## config.mk

```make
export PLATFORM = asap7
export DESIGN_NAME = mac_sequencer_flat
export DESIGN_NICKNAME = d
export VERILOG_FILES = /design/src/rtl/mac_sequencer_if.sv /design/src/rtl/mac_sequencer.sv /design/src/flat_wrapper.sv
export SDC_FILE = /design/constraint.sdc
export NUM_CORES = 1
export LEC_CHECK = 0
export BUFFER_PORTS_ARGS = -buffer_cell BUFx3_ASAP7_75t_R
export CAP_MARGIN = 20
export CORE_ASPECT_RATIO = 0.8
export CORE_MARGIN = 1
export CORE_UTILIZATION = 45
export CORNER = WC
export DETAILED_ROUTE_END_ITERATION = 10
export HOLD_SLACK_MARGIN = 15.0
export PLACE_DENSITY = 0.81
export SYNTH_ARGS = -nofsm -noshare
export SYNTH_HDL_FRONTEND = slang
export SYNTH_SLANG_ARGS = --single-unit
```

## constraint.sdc

```tcl
# times in ps, capacitances in fF
create_clock -name clk -period 785 [get_ports clk]
set_input_delay 117.75 -clock clk [delete_from_list [all_inputs] [get_ports clk]]
set_output_delay 117.75 -clock clk [all_outputs]
set_load 5 [all_outputs]
```

## src/rtl/mac_sequencer_if.sv

```systemverilog
// Command/control bundle between the host-side command port, the
// mac_sequencer control FSM and the MAC datapath it steers.
interface mac_sequencer_if #(
    parameter int ADDR_WIDTH = 4,
    parameter int LEN_WIDTH  = ADDR_WIDTH + 1
);
    logic                  start;
    logic [LEN_WIDTH-1:0]  len;
    logic                  abort;
    logic                  busy;
    logic                  done;
    logic [ADDR_WIDTH-1:0] rd_addr;
    logic                  op_load;
    logic                  acc_clear;
    logic                  acc_en;
    logic                  result_we;

    // Host side: issues commands, observes status and datapath controls.
    modport master (
        output start, len, abort,
        input  busy, done, rd_addr, op_load, acc_clear, acc_en, result_we
    );

    // Sequencer side: consumes commands, drives status and datapath controls.
    modport slave (
        input  start, len, abort,
        output busy, done, rd_addr, op_load, acc_clear, acc_en, result_we
    );
endinterface

```

## src/rtl/mac_sequencer.sv

```systemverilog
// Control FSM for one multiply-accumulate pass over the operand store.
// A start command clears the accumulator, walks read addresses 0..len-1
// loading operand latches, lets the last product drain into the
// accumulator, then writes the result and pulses done. All outputs are
// decoded from registered state or are flops themselves, so nothing on
// the command side reaches the outputs combinationally.
module mac_sequencer #(
    parameter int ADDR_WIDTH = 4,
    parameter int LEN_WIDTH  = ADDR_WIDTH + 1
) (
    input  logic           clk,
    input  logic           rst,
    mac_sequencer_if.slave cmd
);

    typedef enum logic [2:0] {
        IDLE  = 3'd0,
        CLEAR = 3'd1,
        RUN   = 3'd2,
        DRAIN = 3'd3,
        DONE  = 3'd4
    } state_t;

    localparam logic [LEN_WIDTH-1:0] MAX_LEN = LEN_WIDTH'(1 << ADDR_WIDTH);
    localparam logic [LEN_WIDTH-1:0] ONE     = LEN_WIDTH'(1);

    state_t                state;
    state_t                next_state;
    logic [LEN_WIDTH-1:0]  remaining;
    logic [LEN_WIDTH-1:0]  len_sat;
    logic [ADDR_WIDTH-1:0] rd_addr_q;
    logic                  acc_en_q;

    // Requests longer than the store depth are clipped to a full-depth pass.
    assign len_sat = (cmd.len > MAX_LEN) ? MAX_LEN : cmd.len;

    // State register; reset drops any pass in flight.
    always_ff @(posedge clk or posedge rst) begin
        if (rst) begin
            state <= IDLE;
        end else begin
            state <= next_state;
        end
    end

    // Next-state decode; abort only matters while a pass is still collecting.
    always_comb begin
        next_state = state;
        unique case (state)
            IDLE: begin
                if (cmd.start) begin
                    next_state = CLEAR;
                end
            end
            CLEAR: begin
                if (cmd.abort) begin
                    next_state = IDLE;
                end else if (remaining == '0) begin
                    next_state = DONE;
                end else begin
                    next_state = RUN;
                end
            end
            RUN: begin
                if (cmd.abort) begin
                    next_state = IDLE;
                end else if (remaining == ONE) begin
                    next_state = DRAIN;
                end
            end
            DRAIN: begin
                if (cmd.abort) begin
                    next_state = IDLE;
                end else begin
                    next_state = DONE;
                end
            end
            DONE: begin
                next_state = IDLE;
            end
            default: begin
                next_state = IDLE;
            end
        endcase
    end

    // Address walk and remaining count; the address holds on the last
    // operand so it never runs past len-1 or wraps on a full-depth pass.
    always_ff @(posedge clk or posedge rst) begin
        if (rst) begin
            remaining <= '0;
            rd_addr_q <= '0;
        end else begin
            if (state == IDLE && cmd.start) begin
                remaining <= len_sat;
                rd_addr_q <= '0;
            end else if (state == RUN && !cmd.abort) begin
                remaining <= remaining - ONE;
                if (remaining != ONE) begin
                    rd_addr_q <= rd_addr_q + ADDR_WIDTH'(1);
                end
            end
        end
    end

    // Accumulate one cycle after each operand load, killed by abort.
    always_ff @(posedge clk or posedge rst) begin
        if (rst) begin
            acc_en_q <= 1'b0;
        end else begin
            acc_en_q <= (state == RUN) && !cmd.abort;
        end
    end

    // Output decode from registered state only.
    always_comb begin
        cmd.busy      = (state != IDLE);
        cmd.acc_clear = (state == CLEAR);
        cmd.op_load   = (state == RUN);
        cmd.done      = (state == DONE);
        cmd.result_we = (state == DONE);
        cmd.acc_en    = acc_en_q;
        cmd.rd_addr   = rd_addr_q;
    end

endmodule

```

## src/flat_wrapper.sv

```systemverilog
// flat-port wrapper written by rule: the top's interface ports become plain ports
module mac_sequencer_flat 
#(
    parameter int ADDR_WIDTH = 4,
    parameter int LEN_WIDTH  = ADDR_WIDTH + 1
)
  (clk, rst, cmd_start, cmd_len, cmd_abort, cmd_busy, cmd_done, cmd_rd_addr, cmd_op_load, cmd_acc_clear, cmd_acc_en, cmd_result_we);
  mac_sequencer_if #(.ADDR_WIDTH(ADDR_WIDTH), .LEN_WIDTH(LEN_WIDTH)) cmd_i ();
  input  logic clk;
  input  logic rst;
  input wire logic [$bits(cmd_i.start)-1:0] cmd_start;
  input wire logic [$bits(cmd_i.len)-1:0] cmd_len;
  input wire logic [$bits(cmd_i.abort)-1:0] cmd_abort;
  output wire logic [$bits(cmd_i.busy)-1:0] cmd_busy;
  output wire logic [$bits(cmd_i.done)-1:0] cmd_done;
  output wire logic [$bits(cmd_i.rd_addr)-1:0] cmd_rd_addr;
  output wire logic [$bits(cmd_i.op_load)-1:0] cmd_op_load;
  output wire logic [$bits(cmd_i.acc_clear)-1:0] cmd_acc_clear;
  output wire logic [$bits(cmd_i.acc_en)-1:0] cmd_acc_en;
  output wire logic [$bits(cmd_i.result_we)-1:0] cmd_result_we;
  assign cmd_i.start = cmd_start;
  assign cmd_i.len = cmd_len;
  assign cmd_i.abort = cmd_abort;
  assign cmd_busy = cmd_i.busy;
  assign cmd_done = cmd_i.done;
  assign cmd_rd_addr = cmd_i.rd_addr;
  assign cmd_op_load = cmd_i.op_load;
  assign cmd_acc_clear = cmd_i.acc_clear;
  assign cmd_acc_en = cmd_i.acc_en;
  assign cmd_result_we = cmd_i.result_we;
  mac_sequencer #(.ADDR_WIDTH(ADDR_WIDTH), .LEN_WIDTH(LEN_WIDTH)) u_core (.clk(clk), .rst(rst), .cmd(cmd_i));
endmodule
```

# Yosys cells after proc, flatten, opt, wreduce, memory -nomap -nowiden
# Index checks and enable logic that the tools add are counted.
# word_totals
register_bits	13
latch_bits	0
mem_bits_rw	0
mem_bits_ro	0
in_bits	9
out_inout_bits	10
word_cells	38
memories	0
# op_classes
add_sub_neg	2
mul	0
div_mod_pow	0
n_lt_le_gt_ge	1
n_eq_ne	8
shift	0
n_mux	13
bitwise_logic	0
n_reduce_logical	10
# ops
operator	n
$mux W3	6
$mux W5	3
$mux W4	3
$pmux W3 S4	1
$eq A3 B2 Y1 const B	2
$eq A5 B1 Y1 const B	1
$gt A5 B5 Y1 const B	1
$logic_not A5 Y1	1
$ne A5 B1 Y1 const B	1
$sub A5 B1 Y5 const B	1
$add A4 B1 Y4 const B	1
$reduce_and A2 Y1	2
$reduce_bool A2 Y1	2
$eq A3 B1 Y1 const B	1
$eq A3 B3 Y1 const B	1
$logic_not A3 Y1	1
$ne A3 B2 Y1 const B	1
$reduce_bool A3 Y1	1
$logic_and A1 B1 Y1	2
$ne A2 B2 Y1 const B	1
$logic_not A1 Y1	1

# Logic depth before layout (Yosys ltp)
# Gate-level depths: netlist of run 1.
# logic_depth
ltp_word	4
depth_mapped	6
depth_no_buf	5

# Worst setup path after synthesis of run 1
# OpenSTA, ideal clock, no wires.
# synth_path
path_kind	reg-to-output
start	register u_core.state[2]
end	output cmd_result_we
arrival_time_ps	270.5
t_required_ps	667.2
slack_ps	396.7
stages_incl_launch_ff	4
path_buffers	1
path_cell_list	DFFASRHQNx1 > INVx1 > AND3x1 > BUFx2
# synth_via
elab_chain_cells	1
# synth_lines
element	line	source
start: declaration	mac_sequencer.sv:27	state_t state;
start signal: assignment	mac_sequencer.sv:42	state <= next_state;
$eq A3 B3 Y1	n/a	
end: declaration	flat_wrapper.sv:20	output wire logic [$bits(cmd_i.result_we)-1:0] cmd_result_we;
# Every way passes these cells.

# Worst setup path in the final report of run 1
# layout_path
start	register u_core.state[2]
end	output cmd_op_load
# layout_via
elab_chain_cells	1
# layout_lines
element	line	source
$eq A3 B2 Y1	mac_sequencer.sv:119	cmd.op_load = (state == RUN);
end: declaration	flat_wrapper.sv:17	output wire logic [$bits(cmd_i.op_load)-1:0] cmd_op_load;
# Every way passes these cells.

==> insert_results.sql, run 1 <==
INSERT INTO impl_metrics (metric_group, metric, value, unit) VALUES
('synthesis', 'ys_seq_elements', '13', ''),
('global_routing', 'grt.total_usage', '5.27', '%'),
('global_routing', 'grt_pass1_wl', '329', 'um'),
('cts', 'postCtsResizedCells', '0', ''),
('routing', 'top_layer_used', 'M5', ''),
('routing', 'drt-total-wl', '200', 'um'),
('die', 'initial_util', '47.6', '%'),
('sta', 'hold_viol', '0', ''),
('cts', 'clkLatencyLatePin', '60', 'ps'),
('global_routing', 'grt_overflow', '0', ''),
('sta', 'tightestPinTransition', '170', 'ps'),
('synthesis', 'synthCells', '84', ''),
('die', 'ios', '19', ''),
('sta', 'slew-limit-headroom', '46.8', '%'),
('routing', 'drt-m2-wl', '78', 'um'),
('sta', 'whs', '90.5', 'ps'),
('worst_hold_path', 'hp-class', 'in2async', ''),
('synthesis', 'synth_top_cell_area_share', '43.1', '%'),
('die', 'floorplan.rows', '16', ''),
('synthesis', 'postSynthAreaPerCell', '0.136', 'um^2'),
('synthesis', 'yosysTopAreaCell', 'DFFASRHQNx1_ASAP7_75t_R', ''),
('sta', 'rsz0062_at_grt', 'false', ''),
('cts', 'cts_tree', 'built', ''),
('die', 'core_area', '24.0', 'um^2'),
('synthesis', 'synth.most_common_cell', 'INVx1_ASAP7_75t_R', ''),
('setup_path', 'worst_r2r_startpoint', 'u_core.state[1]', ''),
('synthesis', 'synth.cells.most_frequent', 'INVx1_ASAP7_75t_R, DFFASRHQNx1_ASAP7_75t_R, AND3x1_ASAP7_75t_R, AO21x1_ASAP7_75t_R, OR3x1_ASAP7_75t_R', ''),
('synthesis', 'asyncSetResetFlopFracSynth', '100', '%'),
('place', 'place_hpwl', '158', 'um'),
('setup_path', 'critPathArrivalTime', '318', 'ps'),
('place', 'globalplace.congestion', '0.464', ''),
('setup_path', 'crit_required', '667', 'ps'),
('routing', 'm3_wirelength', '90', 'um'),
('power', 'static-leakage-power', '151', 'nW'),
('cells_and_area', 'multiInputGateArea', '5.10', 'um^2'),
('cts', 'cts_buffer_depth', '2', ''),
('place', 'io_buffers', '18', ''),
('synthesis', 'synth_seq_area_share', '43.1', '%'),
('die', 'die_h', '6.51', 'um'),
('routing', 'drc', '0', ''),
('cts', 'cts_made_buffers', '3', ''),
('routing', 'drt_iter0_markers', '9', ''),
('cells_and_area', 'cell_count_final_fillers_out', '145', ''),
('die', 'die_area', '49.7', 'um^2'),
('cts', 'clkTransAtPathRegs', '35', 'ps'),
('routing', 'wire_per_inst', '1.38', 'um'),
('routing', 'm4_length', '23', 'um'),
('sta', 'fin_ws', '349', 'ps'),
('power', 'p_per_area', '5110', 'nW/um^2'),
('cells_and_area', 'finalNetCount', '123', ''),
('cells_and_area', 'drive_above_1_share', '32.7', '%'),
('synthesis', 'dominantRegCellSynth', 'DFFASRHQNx1_ASAP7_75t_R', ''),
('cells_and_area', 'ff_latch_area', '4.93', 'um^2'),
('place', 'placedCellCount', '141', ''),
('power', 'worst_ir_drop_vdd', '2.20', 'mV'),
('routing', 'first_pass_iters', '2', ''),
('synthesis', 'synth.lib_cells_used.distinct', '28', ''),
('routing', 'vias_per_cell', '5.87', ''),
('cts', 'cts.root.buffer_cell', 'BUFx2_ASAP7_75t_R', ''),
('setup_path', 'worstSetupStartpointType', 'register', ''),
('synthesis', 'post_synth_main_area_contributors', 'DFFASRHQNx1_ASAP7_75t_R, INVx1_ASAP7_75t_R, AND3x1_ASAP7_75t_R', ''),
('sta', 'crit_path_time_final', '436', 'ps'),
('cells_and_area', 'n_fill_cell', '143', ''),
('routing', 'routed-via-count', '851', ''),
('outcome', 'run_status', 'complete, no violations', ''),
('synthesis', 'synth_area', '11.4', 'um^2'),
('sta', 'report.final.slew_viol_count', '0', ''),
('synthesis', 'yosys_warnings', '1', ''),
('flow_run', 'max_cap_viol_count', '0', ''),
('cells_and_area', 'areaGrowthSynthToFinish', '24.6', '%'),
('die', 'die_w', '7.63', 'um');
==> registers in the layout, summed over array words and instances, names as in the netlist <==
signal	cells
u_core.remaining	5
u_core.cmd.rd_addr	4
u_core.state	3
u_core.cmd.acc_en	1
==> cell families (layout without fill, tap and decap cells) <==
kind of cell / after synthesis / after routing / synth area share (%)
compound gates: 20 / 20 / 19.4
xor+xnor: 1 / 1 / 1.40
buf+inv: 23 / 40 / 11.9
flops: 13 / 13 / 43.1
other cells: 1 / 13 / 0.383
simple gates: 26 / 26 / 23.9
==> through the flow <==
stage	power [mW]	cell area [um^2]	util, %
floorplan	0.0585	12.0	-
global placement	0.0636	14.0	58.1
detailed placement	0.0641	14.0	58.1
CTS	0.0730	14.2	59.3
global route	0.0756	14.2	59.3
finish	0.0728	14.2	59.3
==> layer usage <==
layer / vias to the layer above / global-route usage, %
M7: - / 0
M6: 0 / 0
M5: 0 / 2.60
M4: 10 / 2.66
M3: 55 / 9.51
M2: 457 / 11.4
M1: 329 / -
==> cells in the final DEF, fill, tap and decap left out <==
master / synthesis / final
DFFASRHQNx1_ASAP7_75t_R: 13 / 13
AND3x1_ASAP7_75t_R: 5 / 5
INVx4_ASAP7_75t_R: 1 / 1
NAND2x2_ASAP7_75t_R: 1 / 1
OR5x1_ASAP7_75t_R: 1 / 1
OAI21x1_ASAP7_75t_R: 3 / 3
NAND2x1_ASAP7_75t_R: 2 / 2
TIEHIx1_ASAP7_75t_R: 1 / 13
AND2x2_ASAP7_75t_R: 2 / 2
AO32x1_ASAP7_75t_R: 3 / 3
AOI21x1_ASAP7_75t_R: 3 / 3
AND4x2_ASAP7_75t_R: 1 / 1
NOR2x2_ASAP7_75t_R: 1 / 1
OR4x1_ASAP7_75t_R: 3 / 3
INVx2_ASAP7_75t_R: 1 / 1
AOI211x1_ASAP7_75t_R: 1 / 1
BUFx3_ASAP7_75t_R: 0 / 18
OR2x2_ASAP7_75t_R: 1 / 1
AO21x1_ASAP7_75t_R: 5 / 5
NOR2x1_ASAP7_75t_R: 2 / 2
BUFx2_ASAP7_75t_R: 3 / 4
OA211x2_ASAP7_75t_R: 3 / 3
AND4x1_ASAP7_75t_R: 2 / 2
INVx1_ASAP7_75t_R: 16 / 16
OA21x2_ASAP7_75t_R: 2 / 2
XNOR2x2_ASAP7_75t_R: 1 / 1
AND5x2_ASAP7_75t_R: 1 / 1
OR3x1_ASAP7_75t_R: 4 / 4
==> worst paths after layout <==
path                                    endpoint  slack (ps)  depth (start not counted)
max in group asynchronous    u_core.remaining[4]         655                          2
max                                  cmd_op_load         349                          3
min in group clk                 u_core.state[2]          91                          3
min reg2reg                u_core.cmd.rd_addr[3]         104                          3
max reg2reg                  u_core.remaining[4]         408                          4
min                        u_core.cmd.rd_addr[3]          91                          2
==> area by class of cell <==
cell class	count	share of cell area (%)
multi-input combinational	47	35.8
tap	32	6.55
sequential	13	34.6
clock buffer	4	2.05
inverter	18	5.94
timing repair buffer	18	11.1
tie	13	3.99
==> critical path, cell delays in order (launching register included) <==
cell                     delay, ps
DFFASRHQNx1_ASAP7_75t_R        122
AND2x2_ASAP7_75t_R              64
AND2x2_ASAP7_75t_R              37
BUFx3_ASAP7_75t_R               35
==> power by group <==
| part | internal, mW | switching (mW) |
|---|---|---|
| Sequential | 0.0184 | 0.00679 |
| Combinational | 0.0173 | 0.0214 |
| Clock | 0.00401 | 0.00467 |
Power figures use the tool's default switching activity.
==> inputs of run 2 (changes only) <==
--- a/config.mk
+++ b/config.mk
@@ -5,6 +5,7 @@
 export SDC_FILE = /design/constraint.sdc
 export NUM_CORES = 1
 export LEC_CHECK = 0
+export ABC_AREA = 1
 export BUFFER_PORTS_ARGS = -buffer_cell BUFx3_ASAP7_75t_R
 export CAP_MARGIN = 20
 export CORE_ASPECT_RATIO = 0.8
@@ -13,7 +14,7 @@
 export CORNER = WC
 export DETAILED_ROUTE_END_ITERATION = 10
 export HOLD_SLACK_MARGIN = 15.0
-export PLACE_DENSITY = 0.81
+export PLACE_DENSITY = 0.79
 export SYNTH_ARGS = -nofsm -noshare
 export SYNTH_HDL_FRONTEND = slang
 export SYNTH_SLANG_ARGS = --single-unit
==> constraint.sdc (replaced) <==
# times in ps, capacitances in fF
create_clock -name clk -period 430 [get_ports clk]
set_input_delay 64.5 -clock clk [delete_from_list [all_inputs] [get_ports clk]]
set_output_delay 64.5 -clock clk [all_outputs]
set_load 5 [all_outputs]
==> run 2 against run 1 <==
Synthesized cell count rose by 38%. Total power rose to 3.0 times the previous value. Die area rose by 24%. Global-route usage rose by 0.39 points. Clock skew fell by 0.69 ps. Final cell count rose by 30%. Clock power rose by 91%. Utilization fell by 3.6 points. First-iteration DRC count fell by 89%. Sequential power rose by 120%. Non-clock buffer count rose by 4. Largest cell class unchanged.
==> insert_results.sql, run 2 <==
INSERT INTO impl_metrics (metric_group, metric, value, unit) VALUES
('die', 'core_area', '33.2', 'um^2'),
('cells_and_area', 'drive_above_1_share', '29.3', '%'),
('cells_and_area', 'areaGrowthSynthToFinish', '21.1', '%'),
('cells_and_area', 'final_cell_mix', 'NAND2x1_ASAP7_75t_R, BUFx3_ASAP7_75t_R, INVx1_ASAP7_75t_R', ''),
('global_routing', 'maximum_number_of_pins_on_one_net_before_global_route_repair', '14', ''),
('setup_path', 'critical_path.max_fanout', '5', ''),
('setup_path', 'cp_max_stage_delay', '137', 'ps'),
('setup_path', 'worstSetupStartpointType', 'register', ''),
('cts', 'cts_made_buffers', '3', ''),
('sta', 'fin_setup_tns', '0', 'ps'),
('cells_and_area', 'finish.instance_area', '18.5', 'um^2'),
('routing', 'drt_iter0_markers', '1', ''),
('synthesis', 'dominantRegCellSynth', 'DFFASRHQNx1_ASAP7_75t_R', ''),
('routing', 'postRouteAntennaNets', '0', ''),
('routing', 'wire_per_inst', '1.32', 'um'),
('cts', 'clkTransAtPathRegs', '37', 'ps'),
('setup_path', 'cpMaxStageDelayCell', 'DFFASRHQNx1_ASAP7_75t_R', ''),
('synthesis', 'asyncSetResetFlopFracSynth', '100', '%'),
('die', 'ios', '19', ''),
('die', 'floorplan.rows', '19', ''),
('synthesis', 'synth.cells.most_frequent', 'NAND2x1_ASAP7_75t_R, INVx1_ASAP7_75t_R, NOR2x1_ASAP7_75t_R', ''),
('sta', 'crit_path_time_final', '413', 'ps'),
('routing', 'vias_per_cell', '5.20', ''),
('cells_and_area', 'number_of_flip_flops_under_the_largest_register_name', '5', ''),
('power', 'fin_total_pwr', '222', 'uW'),
('synthesis', 'yosys_warnings', '1', ''),
('synthesis', 'postSynthAreaPerCell', '0.132', 'um^2'),
('cts', 'cts_tree', 'built', ''),
('cells_and_area', 'n_fill_cell', '187', ''),
('setup_path', 'endpoint_kind', 'output port', ''),
('cts', 'cts.hold.buffers_added', '0', ''),
('synthesis', 'synth_top_cell_area_share', '32.3', '%'),
('die', 'die_area', '61.4', 'um^2'),
('synthesis', 'post_synth_main_area_contributors', 'DFFASRHQNx1_ASAP7_75t_R, NAND2x1_ASAP7_75t_R, NOR2x1_ASAP7_75t_R', ''),
('die', 'die_w', '8.51', 'um'),
('synthesis', 'synth.lib_cells_used.distinct', '25', ''),
('cts', 'postCtsResizedCells', '0', ''),
('place', 'placedCellCount', '183', ''),
('sta', 'hold_viol', '0', ''),
('synthesis', 'ys_seq_elements', '13', ''),
('synthesis', 'synthCells', '116', ''),
('global_routing', 'grt.total_usage', '5.66', '%'),
('cells_and_area', 'ff_latch_area', '4.93', 'um^2'),
('cts', 'cts_buffer_depth', '2', ''),
('sta', 'max_freq', '2420', 'MHz'),
('global_routing', 'grt_overflow', '0', ''),
('sta', 'slew-limit-headroom', '42.6', '%'),
('cts', 'htree_num_levels', '1', ''),
('die', 'initial_util', '46.0', '%'),
('sta', 'whs', '29.3', 'ps'),
('flow_run', 'max_cap_viol_count', '0', ''),
('setup_path', 'path_class', 'reg2out', ''),
('place', 'globalplace.congestion', '0.498', ''),
('worst_hold_path', 'hp-class', 'in2reg', ''),
('outcome', 'run_status', 'complete, no violations', ''),
('place', 'placed_cell_area', '18.1', 'um^2'),
('cells_and_area', 'layout_commonest_cell', 'NAND2x1_ASAP7_75t_R', ''),
('routing', 'drc', '0', ''),
('cts', 'cts.root.buffer_cell', 'BUFx2_ASAP7_75t_R', ''),
('setup_path', 'critPathArrivalTime', '348', 'ps'),
('cells_and_area', 'finalNetCount', '160', ''),
('sta', 'timing.clock.skew', '4.10', 'ps'),
('sta', 'report.final.slew_viol_count', '0', ''),
('sta', 'tightestPinTransition', '184', 'ps'),
('sta', 'finalSetupViolations', '0', ''),
('routing', 'drt-total-wl', '249', 'um'),
('power', 'worst_ir_drop_vdd', '2.54', 'mV'),
('power', 'p_per_area', '12000', 'nW/um^2'),
('synthesis', 'yosysTopAreaCell', 'DFFASRHQNx1_ASAP7_75t_R', ''),
('routing', 'first_pass_iters', '2', ''),
('cts', 'cts_setup_buffers', '1', ''),
('synthesis', 'synth_area', '15.3', 'um^2'),
('sta', 'rsz0062_at_grt', 'false', ''),
('power', 'static-leakage-power', '176', 'nW'),
('setup_path', 'critical_path.cell_chain', 'NAND3x2 > BUFx2 > BUFx3', ''),
('cells_and_area', 'cell_count_final_fillers_out', '188', ''),
('place', 'io_buffers', '18', ''),
('cts', 'clkLatencyLatePin', '62', 'ps'),
('cells_and_area', 'multiInputGateArea', '8.94', 'um^2'),
('place', 'place_hpwl', '209', 'um'),
('synthesis', 'synth_seq_area_share', '32.3', '%'),
('routing', 'routed-via-count', '977', ''),
('setup_path', 'crit_required', '366', 'ps'),
('synthesis', 'synth.most_common_cell', 'NAND2x1_ASAP7_75t_R', ''),
('cells_and_area', 'top_register', 'u_core.remaining', ''),
('global_routing', 'via_count_of_the_first_global_routing_pass', '963', ''),
('cells_and_area', 'insertedDiodeCount', '0', ''),
('global_routing', 'grt_pass1_wl', '427', 'um'),
('cts', 'tritoncts_num_sinks', '13', ''),
('sta', 'min_period_over_period', '95.9', '%'),
('die', 'die_h', '7.21', 'um');
==> run 2: cell count changes in the layout (fill, tap and decap cells not counted), moves of 3 or more <==
cell                 previous run  this run
AO21x1_ASAP7_75t_R              5         1
AO32x1_ASAP7_75t_R              3         0
AOI21x1_ASAP7_75t_R             3         6
BUFx2_ASAP7_75t_R               4         8
NAND2x1_ASAP7_75t_R             2        22
NAND2x2_ASAP7_75t_R             1         6
NOR2x1_ASAP7_75t_R              2        16
NOR3x1_ASAP7_75t_R              0         3
OA211x2_ASAP7_75t_R             3         0
OAI21x1_ASAP7_75t_R             3        10
OR3x1_ASAP7_75t_R               4         0
OR4x1_ASAP7_75t_R               3         0
==> run 2: kinds of logic (layout without fill, tap and decap cells) <==
family | after synthesis | after routing | synth area share [%]
and+or+nand+nor | 57 | 57 | 40.3
buffers and inverters | 22 | 44 | 8.97
AOI/OAI and AO/OA | 20 | 20 | 15.1
DFF | 13 | 13 | 32.3
xor gates and xnor gates | 3 | 3 | 3.15
other | 1 | 13 | 0.286
==> run 2: final cells by class <==
cell class,count,area share [%]
flip-flops and latches,13,26.6
tie cells,13,3.07
clock buffers,4,1.58
repair buffers,22,10.1
multi-input cells,80,48.3
inverters,18,4.33
well taps,38,5.99
==> run 2: per-stage QoR <==
stage	util, %	setup slack [ps]
after floorplan	-	55.0
after global placement	54.6	35.1
after detailed placement	54.6	26.0
after CTS	55.7	16.3
after global routing	55.7	5.86
final	55.7	17.4
==> run 2: routing by layer <==
metal	global-route usage [%]	wire length [um]
M6	0	0
M3	11.3	122
M4	3.02	28
M2	12.0	93
M7	0	0
M5	1.40	4
==> run 2: where the power goes <==
| part | switching (mW) | internal [mW] |
|---|---|---|
| logic | 0.0917 | 0.0573 |
| registers | 0.0147 | 0.0415 |
| clock network | 0.00922 | 0.00734 |
==> run 2: critical path, delay by kind of cell (launching register included) <==
family	cells	cell delay, ps
DFF	1	137
buffers and inverters	2	99
and+or+nand+nor	1	49
==> run 2: final timing paths <==
kind                                     start  cells after the start                    end  slack, ps
max in group asynchronous                  rst                      2    u_core.remaining[1]        350
setup / recovery               u_core.state[0]                      3               cmd_busy         17
hold / removal                      cmd_len[2]                      3    u_core.remaining[2]         29
hold reg to reg            u_core.remaining[3]                      3    u_core.remaining[3]        119
min in group asynchronous                  rst                      2      u_core.cmd.acc_en         39
setup reg to reg               u_core.state[2]                      5  u_core.cmd.rd_addr[0]         35
==> inputs of run 3 (changes only) <==
--- a/config.mk
+++ b/config.mk
@@ -6,15 +6,15 @@
 export NUM_CORES = 1
 export LEC_CHECK = 0
 export ABC_AREA = 1
-export BUFFER_PORTS_ARGS = -buffer_cell BUFx3_ASAP7_75t_R
 export CAP_MARGIN = 20
 export CORE_ASPECT_RATIO = 0.8
 export CORE_MARGIN = 1
 export CORE_UTILIZATION = 45
 export CORNER = WC
 export DETAILED_ROUTE_END_ITERATION = 10
+export DONT_BUFFER_PORTS = 1
 export HOLD_SLACK_MARGIN = 15.0
-export PLACE_DENSITY = 0.79
+export PLACE_DENSITY = 0.74
 export SYNTH_ARGS = -nofsm -noshare
 export SYNTH_HDL_FRONTEND = slang
 export SYNTH_SLANG_ARGS = --single-unit
==> constraint.sdc (replaced) <==
# times in ps, capacitances in fF
create_clock -name clk -period 430 [get_ports clk]
set_input_delay 21.5 -clock clk [delete_from_list [all_inputs] [get_ports clk]]
set_output_delay 21.5 -clock clk [all_outputs]
set_load 5 [all_outputs]
==> run 3 against run 2 <==
Clock power decreased by 2%. Largest power group unchanged. Utilization decreased by 0.79 points. Critical path depth increased by 4. Critical endpoint is now u_core.remaining[2]. Flip-flop and latch count unchanged. Hold slack got worse by 5.1 ps. Die area unchanged.
==> insert_results.sql, run 3 (synthesis gave the netlist of run 2 again) <==
INSERT INTO impl_metrics (metric_group, metric, value, unit) VALUES
('global_routing', 'grt.total_usage', '5.43', '%'),
('setup_path', 'crit_required', '463', 'ps'),
('routing', 'drc', '0', ''),
('cts', 'cts.hold.buffers_added', '17', ''),
('die', 'initial_util', '46.0', '%'),
('routing', 'routed-via-count', '983', ''),
('power', 'p_sw_share', '52.8', '%'),
('sta', 'hold_viol', '0', ''),
('sta', 'finalSetupViolations', '0', ''),
('cells_and_area', 'n_fill_cell', '180', ''),
('cells_and_area', 'areaGrowthSynthToFinish', '19.4', '%'),
('power', 'pwr-share-comb', '66.7', '%'),
('cells_and_area', 'insertedDiodeCount', '0', ''),
('flow_run', 'max_cap_viol_count', '0', ''),
('sta', 'max_freq', '2460', 'MHz'),
('cts', 'clkTransAtPathRegs', '36', 'ps'),
('power', 'static-leakage-power', '161', 'nW'),
('cells_and_area', 'finalNetCount', '160', ''),
('power', 'p_per_area', '11900', 'nW/um^2'),
('cells_and_area', 'ff_latch_area', '4.93', 'um^2'),
('routing', 'postRouteAntennaNets', '0', ''),
('routing', 'm3_wirelength', '118', 'um'),
('power', 'power_frac_clock', '7.5', '%'),
('place', 'globalplace.congestion', '0.474', ''),
('die', 'die_w', '8.51', 'um'),
('sta', 'crit_path_time_final', '406', 'ps'),
('sta', 'fin_ws', '24.2', 'ps'),
('die', 'core_area', '33.2', 'um^2'),
('global_routing', 'maximum_number_of_pins_on_one_net_before_global_route_repair', '14', ''),
('setup_path', 'worstSetupStartpointType', 'register', ''),
('cts', 'tritoncts_num_sinks', '13', ''),
('cts', 'postCtsResizedCells', '0', ''),
('sta', 'tightestPinTransition', '119', 'ps'),
('sta', 'slew-limit-headroom', '62.7', '%'),
('setup_path', 'critical_path.max_fanout', '5', ''),
('die', 'ios', '19', ''),
('sta', 'report.final.slew_viol_count', '0', ''),
('cts', 'cts_tree', 'built', ''),
('routing', 'drt-total-wl', '236', 'um'),
('worst_hold_path', 'hp-class', 'in2async', ''),
('outcome', 'run_status', 'complete, no violations', ''),
('place', 'place_hpwl', '190', 'um'),
('die', 'die_area', '61.4', 'um^2'),
('die', 'floorplan.rows', '19', ''),
('cts', 'clkLatencyLatePin', '61', 'ps'),
('global_routing', 'via_count_of_the_first_global_routing_pass', '958', ''),
('power', 'fin_total_pwr', '217', 'uW'),
('cts', 'htree_num_levels', '1', ''),
('die', 'die_h', '7.21', 'um'),
('routing', 'wire_per_inst', '1.26', 'um'),
('routing', 'm4_length', '14', 'um'),
('power', 'power.internal', '102', 'uW'),
('routing', 'first_pass_iters', '2', ''),
('sta', 'timing.clock.skew', '4.19', 'ps'),
('place', 'dp_worst_setup_slack', '43.2', 'ps'),
('global_routing', 'grt_pass1_wl', '418', 'um'),
('sta', 'rsz0062_at_grt', 'false', ''),
('routing', 'vias_per_cell', '5.23', ''),
('sta', 'whs', '24.2', 'ps'),
('setup_path', 'endpoint_kind', 'register', ''),
('cells_and_area', 'multiInputGateArea', '8.94', 'um^2'),
('global_routing', 'grt_overflow', '0', ''),
('sta', 'min_period_over_period', '94.4', '%'),
('cells_and_area', 'final_cell_mix', 'BUFx2_ASAP7_75t_R, NAND2x1_ASAP7_75t_R, INVx1_ASAP7_75t_R', ''),
('cts', 'cts.root.buffer_cell', 'BUFx2_ASAP7_75t_R', ''),
('power', 'power.share.sequential', '25.8', '%'),
('cts', 'cts_setup_buffers', '0', ''),
('sta', 'fin_setup_tns', '0', 'ps'),
('cells_and_area', 'top_register', 'u_core.remaining', ''),
('routing', 'drt-m2-wl', '93', 'um'),
('routing', 'drt_iter0_markers', '17', ''),
('cts', 'cts_made_buffers', '3', ''),
('power', 'p_sw', '114', 'uW'),
('cells_and_area', 'drive_above_1_share', '29.3', '%'),
('cts', 'cts_buffer_depth', '2', ''),
('cells_and_area', 'number_of_flip_flops_under_the_largest_register_name', '5', ''),
('setup_path', 'path_class', 'reg2reg', ''),
('place', 'io_buffers', '0', ''),
('cells_and_area', 'layout_commonest_cell', 'BUFx2_ASAP7_75t_R', ''),
('power', 'worst_ir_drop_vdd', '3.48', 'mV'),
('setup_path', 'critPathArrivalTime', '439', 'ps');
[run 3: cell count changes in the layout (fill, tap and decap cells not counted)]
cell | previous run | this run
BUFx3_ASAP7_75t_R | 18 | 0
BUFx2_ASAP7_75t_R | 8 | 26
[run 3: stage by stage]
| stage | instances | area (um^2) | util [%] |
|---|---|---|---|
| floorplan | 128 | 15.8 | - |
| global placement | 167 | 16.7 | 50.3 |
| detailed placement | 167 | 16.7 | 50.3 |
| CTS | 188 | 18.2 | 54.9 |
| global route | 188 | 18.2 | 54.9 |
| finish | 188 | 18.2 | 54.9 |
[run 3: power by group through the flow]
stage | sequential (mW) | combinational (mW) | clock (mW)
2_1_floorplan | 0.0542 | 0.133 | 0
3_3_place_gp | 0.0564 | 0.136 | 0
3_5_place_dp | 0.0568 | 0.137 | 0
4_1_cts | 0.0561 | 0.145 | 0.0165
5_1_grt | 0.0571 | 0.152 | 0.0173
6_report | 0.0559 | 0.144 | 0.0162
[run 3: path summary, 6_finish.rpt]
| check | startpoint | end | slack (ps) | cells past startpoint |
|---|---|---|---|---|
| min reg2reg | u_core.remaining[3] | u_core.remaining[3] | 120 | 3 |
| max | u_core.state[2] | u_core.remaining[2] | 24 | 7 |
| max reg2reg | u_core.state[2] | u_core.remaining[2] | 24 | 7 |
| min in group clk | cmd_start | u_core.state[0] | 28 | 5 |
| max in group asynchronous | rst | u_core.remaining[4] | 375 | 4 |
| min | rst | u_core.cmd.rd_addr[3] | 24 | 4 |
[run 3: final cells by class]
| cell class | instances | area share [%] |
|---|---|---|
| flip-flops and latches | 13 | 27.0 |
| inverters | 18 | 4.40 |
| repair buffers | 22 | 8.79 |
| multi-input cells | 80 | 49.0 |
| clock buffers | 4 | 1.60 |
| tie cells | 13 | 3.12 |
| well taps | 38 | 6.08 |
[run 3: metal layers]
| layer | track usage [%] | vias up | part of all wire, % |
|---|---|---|---|
| M3 | 10.8 | 36 | 50 |
| M6 | 0 | 0 | 0 |
| M4 | 2.04 | 14 | 5.9 |
| M1 | - | 407 | - |
| M2 | 12.2 | 526 | 39 |
| M7 | 0 | - | 0 |
| M5 | 1.47 | 0 | 3.8 |
[run 3: critical path: stages, from the launching register on]
cell and delay [ps]:
DFFASRHQNx1_ASAP7_75t_R 138, NAND2x2_ASAP7_75t_R 59, NOR2x1_ASAP7_75t_R 44, NAND2x2_ASAP7_75t_R 40
AOI21x1_ASAP7_75t_R 19, BUFx2_ASAP7_75t_R 31, OAI21x1_ASAP7_75t_R 16, BUFx2_ASAP7_75t_R 29
